### src/rtl/cpu_out_display.sv
// Aeolus CPU output stage: serial double-dabble converter feeding a 4-digit
// multiplexed active-low seven-segment display. Optional macro: LEADING_ZERO_BLANK_EN.
module cpu_out_display #(
    parameter int unsigned SCAN_DIV = 100000
) (
    input  logic       clk,
    input  logic       reset,
    input  logic [7:0] valueIn,
    output logic [6:0] seg,
    output logic       dp,
    output logic [3:0] an,
    output logic       busy
);

    localparam int unsigned SCAN_W = $clog2(SCAN_DIV);
    localparam logic [SCAN_W-1:0] SCAN_LAST = SCAN_W'(SCAN_DIV - 1);

`ifdef LEADING_ZERO_BLANK_EN
    localparam bit LZ_BLANK = 1'b1;
`else
    localparam bit LZ_BLANK = 1'b0;
`endif

    typedef enum logic [1:0] {
        IDLE,
        CONVERT,
        LATCH
    } state_e;

    state_e            state_q, state_d;
    logic [7:0]        last_value_q, last_value_d;
    logic [7:0]        shift_reg_q, shift_reg_d;
    logic [11:0]       bcd_work_q, bcd_work_d;
    logic [2:0]        bit_cnt_q, bit_cnt_d;
    logic [11:0]       disp_bcd_q, disp_bcd_d;
    logic [SCAN_W-1:0] scan_cnt_q, scan_cnt_d;
    logic [1:0]        digit_sel_q, digit_sel_d;
    logic              busy_q, busy_d;

    logic [11:0]       bcd_adj;
    logic [3:0]        digit;
    logic              blank;

    function automatic logic [3:0] add3(input logic [3:0] n);
        return (n >= 4'd5) ? n + 4'd3 : n;
    endfunction

    function automatic logic [6:0] decode(input logic [3:0] d);
        case (d)
            4'd0:    return 7'h40;
            4'd1:    return 7'h79;
            4'd2:    return 7'h24;
            4'd3:    return 7'h30;
            4'd4:    return 7'h19;
            4'd5:    return 7'h12;
            4'd6:    return 7'h02;
            4'd7:    return 7'h78;
            4'd8:    return 7'h00;
            4'd9:    return 7'h10;
            default: return 7'h7F;
        endcase
    endfunction

    always_comb begin
        state_d      = state_q;
        last_value_d = last_value_q;
        shift_reg_d  = shift_reg_q;
        bcd_work_d   = bcd_work_q;
        bit_cnt_d    = bit_cnt_q;
        disp_bcd_d   = disp_bcd_q;
        bcd_adj      = {add3(bcd_work_q[11:8]), add3(bcd_work_q[7:4]), add3(bcd_work_q[3:0])};

        case (state_q)
            IDLE: begin
                if (valueIn != last_value_q) begin
                    last_value_d = valueIn;
                    shift_reg_d  = valueIn;
                    bcd_work_d   = '0;
                    bit_cnt_d    = '0;
                    state_d      = CONVERT;
                end
            end
            CONVERT: begin
                {bcd_work_d, shift_reg_d} = {bcd_adj, shift_reg_q} << 1;
                bit_cnt_d = bit_cnt_q + 3'd1;
                if (bit_cnt_q == 3'd7) begin
                    state_d = LATCH;
                end
            end
            LATCH: begin
                disp_bcd_d = bcd_work_q;
                state_d    = IDLE;
            end
            default: state_d = IDLE;
        endcase

        busy_d = (state_d != IDLE);

        scan_cnt_d  = scan_cnt_q + 1'b1;
        digit_sel_d = digit_sel_q;
        if (scan_cnt_q == SCAN_LAST) begin
            scan_cnt_d  = '0;
            digit_sel_d = digit_sel_q + 2'd1;
        end
    end

    always_ff @(posedge clk) begin
        if (reset) begin
            state_q      <= IDLE;
            last_value_q <= '0;
            shift_reg_q  <= '0;
            bcd_work_q   <= '0;
            bit_cnt_q    <= '0;
            disp_bcd_q   <= '0;
            scan_cnt_q   <= '0;
            digit_sel_q  <= '0;
            busy_q       <= 1'b0;
        end else begin
            state_q      <= state_d;
            last_value_q <= last_value_d;
            shift_reg_q  <= shift_reg_d;
            bcd_work_q   <= bcd_work_d;
            bit_cnt_q    <= bit_cnt_d;
            disp_bcd_q   <= disp_bcd_d;
            scan_cnt_q   <= scan_cnt_d;
            digit_sel_q  <= digit_sel_d;
            busy_q       <= busy_d;
        end
    end

    // Leading-zero blanking only ever applies to tens/hundreds; digit 3 is always dark.
    always_comb begin
        digit = 4'd0;
        blank = 1'b0;
        case (digit_sel_q)
            2'd0: digit = disp_bcd_q[3:0];
            2'd1: begin
                digit = disp_bcd_q[7:4];
                blank = LZ_BLANK && (disp_bcd_q[11:4] == 8'd0);
            end
            2'd2: begin
                digit = disp_bcd_q[11:8];
                blank = LZ_BLANK && (disp_bcd_q[11:8] == 4'd0);
            end
            default: blank = 1'b1;
        endcase
    end

    assign seg  = blank ? 7'h7F : decode(digit);
    assign an   = ~(4'b0001 << digit_sel_q);
    assign dp   = 1'b1;
    assign busy = busy_q;

endmodule

### config.mk
export PLATFORM = asap7
export DESIGN_NAME = cpu_out_display
export DESIGN_NICKNAME = d
export VERILOG_FILES = /design/src/rtl/cpu_out_display.sv
export SDC_FILE = /design/constraint.sdc
export NUM_CORES = 1
export LEC_CHECK = 0
export BUFFER_PORTS_ARGS = -buffer_cell BUFx4_ASAP7_75t_R
export CAP_MARGIN = 25
export CORE_ASPECT_RATIO = 0.75
export CORE_MARGIN = 2
export CORE_UTILIZATION = 45
export CORNER = TC
export DETAILED_ROUTE_END_ITERATION = 12
export GPL_ROUTABILITY_DRIVEN = 0
export GPL_TIMING_DRIVEN = 0
export REMOVE_ABC_BUFFERS = 1
export SYNTH_ARGS = -nofsm -noshare
export SYNTH_HDL_FRONTEND = slang
export SYNTH_SLANG_ARGS = --single-unit
### constraint.sdc
# times in ps, capacitances in fF
create_clock -name clk -period 722 [get_ports clk]
set_input_delay 144.4 -clock clk [delete_from_list [all_inputs] [get_ports clk]]
set_output_delay 144.4 -clock clk [all_outputs]
set_load 5 [all_outputs]
==> results of run 1 <==
-- cell usage in the layout, fill, tap and decap left out, drive strengths merged --
cell / instances
AO221: 1
AOI211: 3
AO211: 1
AO21: 26
OR5: 5
OAI21: 7
INV: 35
XNOR2: 12
XOR2: 4
OR2: 9
TIEHI: 1
AND3: 21
OA33: 1
OA21: 19
OA31: 1
OAI22: 10
DFFHQN: 65
OR3: 10
NAND2: 43
OA211: 34
NAND3: 1
AOI21: 5
NOR2: 16
AND2: 21
AND4: 6
BUF: 35
OR4: 5
-- path summary, 6_finish.rpt --
path / to
max: seg[6]
min: shift_reg_q[6]
max reg2reg: shift_reg_q[6]
min reg2reg: shift_reg_q[6]
-- metal layers --
layer	GRT usage, %	wire length, microns
M7	0	0
M6	0	0
M5	1.553	23
M4	1.812	59
M3	8.459	348
M2	12.17	383
-- kinds of logic after synthesis --
logic type,synth area share (%)
simple gates,25.14
compound gates,24.90
flops,38.36
buf+inv,6.285
xor+xnor,5.223
other cells,0.08852
-- cells in the mapped netlist --
master and count:
AO221x1 1, NAND2x1 43, OA21x2 19, AND4x1 6, OR2x2 9, AND2x4 1
OR3x1 10, OA211x2 34, AO21x1 26, OAI22x1 10, BUFx3 1, AO211x2 1
NOR2x1 16, OAI21x1 7, AOI211x1 3, NAND3x1 1, TIEHIx1 1, OR5x1 5
AOI21x1 5, OR4x1 5, XNOR2x1 1, DFFHQNx1 65, AND3x1 21, XNOR2x2 11
OA31x2 1, INVx1 34, AND2x2 20, BUFx2 21, OA33x2 1, XOR2x2 4
-- layout make-up --
type,count,area [sq um]
Inverter,34,1.487
Fill cell,579,53.73
Clock buffer,14,1.633
Tie cell,1,0.04374
Tap cell,66,1.925
Multi-Input combinational cell,261,27.31
Clock inverter,1,0.07290
Sequential cell,65,18.95
Timing Repair Buffer,21,2.143
-- sequential cells by signal, indices dropped and copies added, names as in the netlist --
signal	cells
bit_cnt_q	3
disp_bcd_q	12
state_q	2
bcd_work_q	12
digit_sel_q	2
busy	1
last_value_q	8
shift_reg_q	8
scan_cnt_q	17
-- power breakdown --
part           switching (W)  internal [W]  total [W]
sequential        0.00000316      0.000110   0.000113
combinational     0.00000876    0.00000953  0.0000183
clock              0.0000367     0.0000408  0.0000775
total              0.0000486      0.000160   0.000209
-- per-stage QoR --
stage | total power (W) | cell area, sq um | util [%] | hold WS (ps)
3_5_place_dp | 0.0001354 | 51.86 | 48.34 | 58.53
4_1_cts | 0.0002102 | 53.57 | 49.93 | 58.84
2_1_floorplan | 0.0001311 | 47.79 | - | 54.80
3_3_place_gp | 0.0001353 | 51.86 | 48.34 | 57.65
6_report | 0.0002085 | 53.57 | 49.93 | 58.34
5_1_grt | 0.0002147 | 53.57 | 49.93 | 60.90
-- critical path, cell delays in order, from the launching register on --
cell      delay, ps
DFFHQNx1        112
NAND2x1          19
OA211x2          43
OR4x1            58
AND2x2           30
OR3x1            28
BUFx4            31
==> impl_metrics.yaml, run 1 <==
global_routing:
  grt_start_max_net_pins: 44
  grt-ovfl-total: 0
  grtUsageTotal_pct: 4.907
  grt_pass1_wl_microns: 1364
  grt_pass1_vias: 2916
drt:
  drc: 0
  drt_iter0_markers: 135
  drt.antenna.violating_nets: 0
  first_pass_iters: 3
  vias: 3221
  drt-total-wl_microns: 816
  vias_per_cell: 6.957
  wl_per_cell_microns: 1.762
place:
  hpwl_microns: 570.9
  port_buffers: 21
  dpl_worst_slack_ps: 260.9
  place_inst: 448
clock_network:
  clk_latency_ps: 61
  cts.sinks: 65
  postCtsSetupRepairBufs: 0
  cts_tree: "built"
  numCtsBuffers: 9
  cts_root_buffer: "BUFx4"
  clockBufferDepth: 2
  htree_levels: 3
  path_clk_slew_ps: 21
  post_cts_resized: 0
  postCtsHoldBufs: 0
finish:
  syn2layout_area_growth_pct: 8.409
  drive_gt1_share_pct: 34.51
  nets: 403
  final_cells: 463
  diodes: 0
sta:
  fin_worst_skew_ps: 3.461
  hold_viol: 0
  finalMaxSlewViolations: 0
  fin_ws_ps: 192.1
  slew_headroom_pct: 19.00
  min_period_ps: 529.9
  worst_pin_slew_ps: 259.2
  max_freq_mhz: 1887
  fin_crit_sh_pct: 73.39
  fin_tns_setup_ps: 0
  finalSetupViolations: 0
  rsz0062_at_grt: "no"
worst_hold_path:
  min-delay-start: "shift_reg_q[6]"
  hold_class: "flip-flop to flip-flop"
  hold_depth: 1
die:
  core_area_sq_um: 107.3
  die_area_sq_um: 210.5
  die_y_microns: 13.07
  ioPinCount: 23
  start_util_pct: 46.05
  die_w_microns: 16.10
  rows: 33
critical_path:
  criticalPathCategory: "flip-flop to primary output"
  worst-r2r-cell-count: 5
  crit_arrival_ps: 386
  r2r-start: "state_q[0]"
  r2r_setup_slack_ps: 379
  start_kind: "flip-flop"
  cp.required_ps: 578
  cp-startpoint: "digit_sel_q[1]"
  crit_path_end_kind: "primary output"
  worstPathMaxFanout: 17
flow_run:
  maxCapViolCount: 0
pwr:
  power_density_mw_per_mm2: 3893
  peakVddDrop_mv: 1.200
  p_leak_nw: 51.25
synthesis:
  synth_warnings: 1
  synthCells: 383
  synth_area_leaders: "DFFHQNx1 38%, OA211x2 8.0%, NAND2x1 7.6%, AO21x1 4.6%, OA21x2 3.9%"
  post-synth-top-area-cell: "DFFHQNx1"
  ys_ff_latch: 65
  netlist-cell-type-count: 30
  synth-seq-area-share_pct: 38.36
  synth_top_area_share_pct: 38.36
  synth_area_sq_um: 49.41
  synth.avg_cell_area_sq_um: 0.1290
run_status:
  status: "complete, no violations"
Power figures use the tool's default switching activity.
==> run 2: changes to the inputs <==
ABC_AREA = 1   (was not set)
clock period = 510 ps   (was 722 ps; I/O delays follow)
==> impl_metrics.yaml, run 2 <==
sta:
  max_freq_mhz: 2197
  worst_pin_slew_ps: 220.5
  hold_viol: 0
  fin_worst_skew_ps: 3.473
  fin_ws_ps: 54.91
  slew_headroom_pct: 31.09
  fin_crit_sh_pct: 89.23
  hold_ws_ps: 64.42
  fin_tns_setup_ps: 0
  finalMaxSlewViolations: 0
  rsz0062_at_grt: "no"
  min_period_ps: 455.1
  finalSetupViolations: 0
critical_path:
  criticalPathCategory: "flip-flop to primary output"
  start_kind: "flip-flop"
  path_buf_inv: 2
  crit_chain: "INVx3, NOR2x2, NAND2x2, NAND2x2, NOR2x2, NAND2x2, AOI21x1, NAND3x1, BUFx4"
  cp.required_ps: 408
  crit_path_end_kind: "primary output"
  path_common_cell: "NAND2x2"
  critPathTopFamily: "simple AND/OR/NAND/NOR gates"
  worstPathMaxFanout: 5
  slowest_stage: "DFFHQNx1"
  max_stage_delay_ps: 78
  crit_arrival_ps: 353
drt:
  drt-total-wl_microns: 939
  vias: 3599
  routedLengthm2_microns: 437
  vias_per_cell: 6.508
  wl_m3_microns: 414
  drc: 0
  wl_per_cell_microns: 1.698
  drt.antenna.violating_nets: 0
  first_pass_iters: 4
  drt_iter0_markers: 54
  wl_m4_microns: 66
global_routing:
  grt_pass1_vias: 3412
  grt_start_max_net_pins: 35
  grtUsageTotal_pct: 5.080
  grt-ovfl-total: 0
  grt_pass1_wl_microns: 1590
synthesis:
  synthCells: 464
  synth-async-reset-ratio_pct: 0
  ys.flop_type: "DFFHQNx1"
  synth_top_cells_by_count: "71 x INVx1, 65 x DFFHQNx1, 59 x NAND2x1"
  ys_ff_latch: 65
  synth_area_sq_um: 57.65
  post-synth-top-area-cell: "DFFHQNx1"
  synth_top_area_share_pct: 32.88
  synth_area_leaders: "DFFHQNx1 33%, NAND3x1 11%, NAND2x1 9.0%, AOI21x1 7.9%, OAI21x1 5.5%"
  netlist-cell-type-count: 31
  synth.avg_cell_area_sq_um: 0.1242
  synth-seq-area-share_pct: 32.88
  synth_warnings: 1
  synth_most_common_cell: "INVx1"
clock_network:
  path_clk_slew_ps: 20
  cts.sinks: 65
  clockBufferDepth: 2
  clk_latency_ps: 62
  postCtsSetupRepairBufs: 0
  cts_tree: "built"
  numCtsBuffers: 9
  cts_root_buffer: "BUFx4"
  post_cts_resized: 0
  postCtsHoldBufs: 0
  htree_levels: 3
finish:
  diodes: 0
  final_cells: 553
  mostFrequentLayoutCell: "INVx1"
  nets: 489
  multi_input_comb_area_sq_um: 33.52
  largest_reg_flops: 17
  seqCellArea_sq_um: 18.95
  drive_gt1_share_pct: 20.50
  final_cell_mix: "70 x INVx1, 65 x DFFHQNx1, 59 x NAND2x1"
  reg_top3: "scan_cnt_q x17, bcd_work_q x12, disp_bcd_q x12"
  syn2layout_area_growth_pct: 8.245
  fillerInstances: 643
  regMostFlops: "scan_cnt_q"
die:
  core_area_sq_um: 123.0
  die_y_microns: 13.80
  die_w_microns: 17.07
  die_area_sq_um: 235.6
  ioPinCount: 23
  start_util_pct: 46.88
  rows: 35
pwr:
  combinationalPowerShare_pct: 12.5
  p_sw_w: 0.00007444
  p_int_w: 0.0002138
  p_sw_share_pct: 25.82
  power_density_mw_per_mm2: 4620
  peakVddDrop_mv: 1.438
  pwr-share-seq_pct: 54.8
  p_leak_nw: 55.78
  p_clk_share_pct: 32.8
place:
  dpl_worst_slack_ps: 84.91
  port_buffers: 21
  place_inst: 538
  hpwl_microns: 676.4
run_status:
  status: "complete, no violations"
worst_hold_path:
  hold_class: "flip-flop to flip-flop"
flow_run:
  maxCapViolCount: 0
[run 2: cell types whose count changed after synthesis, sizes merged, moves of 6 or more]
cell / previous run / this run
OA21: 19 / 2
AND2: 21 / 14
OA211: 34 / 12
XNOR2: 12 / 4
AOI21: 5 / 39
OR2: 9 / 3
INV: 34 / 75
NAND2: 43 / 64
NAND3: 1 / 41
OAI21: 7 / 27
OAI22: 10 / 0
NOR2: 16 / 25
[run 2: worst register-to-register path: cells and delay by family, from the launching register on]
family | cells | stage delay (ps)
buffers and inverters | 2 | 142
DFF | 1 | 114
and+or+nand+nor | 1 | 101
AOI/OAI and AO/OA | 3 | 55
[run 2: power by group through the flow]
stage          Sequential [W]  Combinational [W]   Clock, W
2_1_floorplan        0.000163          0.0000271          0
6_report             0.000158          0.0000359  0.0000945
5_1_grt              0.000158          0.0000379   0.000102
3_3_place_gp         0.000164          0.0000345          0
3_5_place_dp         0.000164          0.0000360          0
4_1_cts              0.000158          0.0000361  0.0000970
[run 2: final timing paths]
path | from | end | slack (ps) | cells past startpoint
max reg2reg | state_q[0] | shift_reg_q[1] | 83 | 6
max | digit_sel_q[0] | seg[3] | 55 | 9
min | bit_cnt_q[2] | state_q[1] | 64 | 2
min reg2reg | bit_cnt_q[2] | state_q[1] | 64 | 2
[run 2: metrics by stage]
stage	total power, W	utilization, %	instance area [sq um]
finish	0.0002883	50.74	62.40
CTS	0.0002910	50.74	62.40
floorplan	0.0001906	-	55.87
detailed placement	0.0001999	49.60	61.00
global placement	0.0001984	48.83	60.06
global route	0.0002974	50.74	62.40
[run 2: cells by family after synthesis]
logic type,count (synthesis),share of synthesized area (%)
other,1,0.07587
AOI/OAI and AO/OA,104,19.78
xor gates and xnor gates,13,3.617
and+or+nand+nor,185,34.75
DFF,65,32.88
buffers and inverters,96,8.902
[run 2: metal layers]
layer / vias to the layer above / share of wire [%] / track usage, %
M7: - / 0 / 0
M6: 0 / 0 / 0
M5: 0 / 2.1 / 1.140
M4: 17 / 7.0 / 2.356
M3: 116 / 44 / 8.861
M2: 1943 / 47 / 12.61
M1: 1523 / - / -
[run 2: cell type report]
cell class	count	area share [%]
Clock buffer	15	2.243
Inverter	75	5.397
Multi-Input combinational cell	302	53.71
Sequential cell	65	30.37
Tap cell	70	3.271
Tie cell	1	0.07009
Timing Repair Buffer	25	4.930
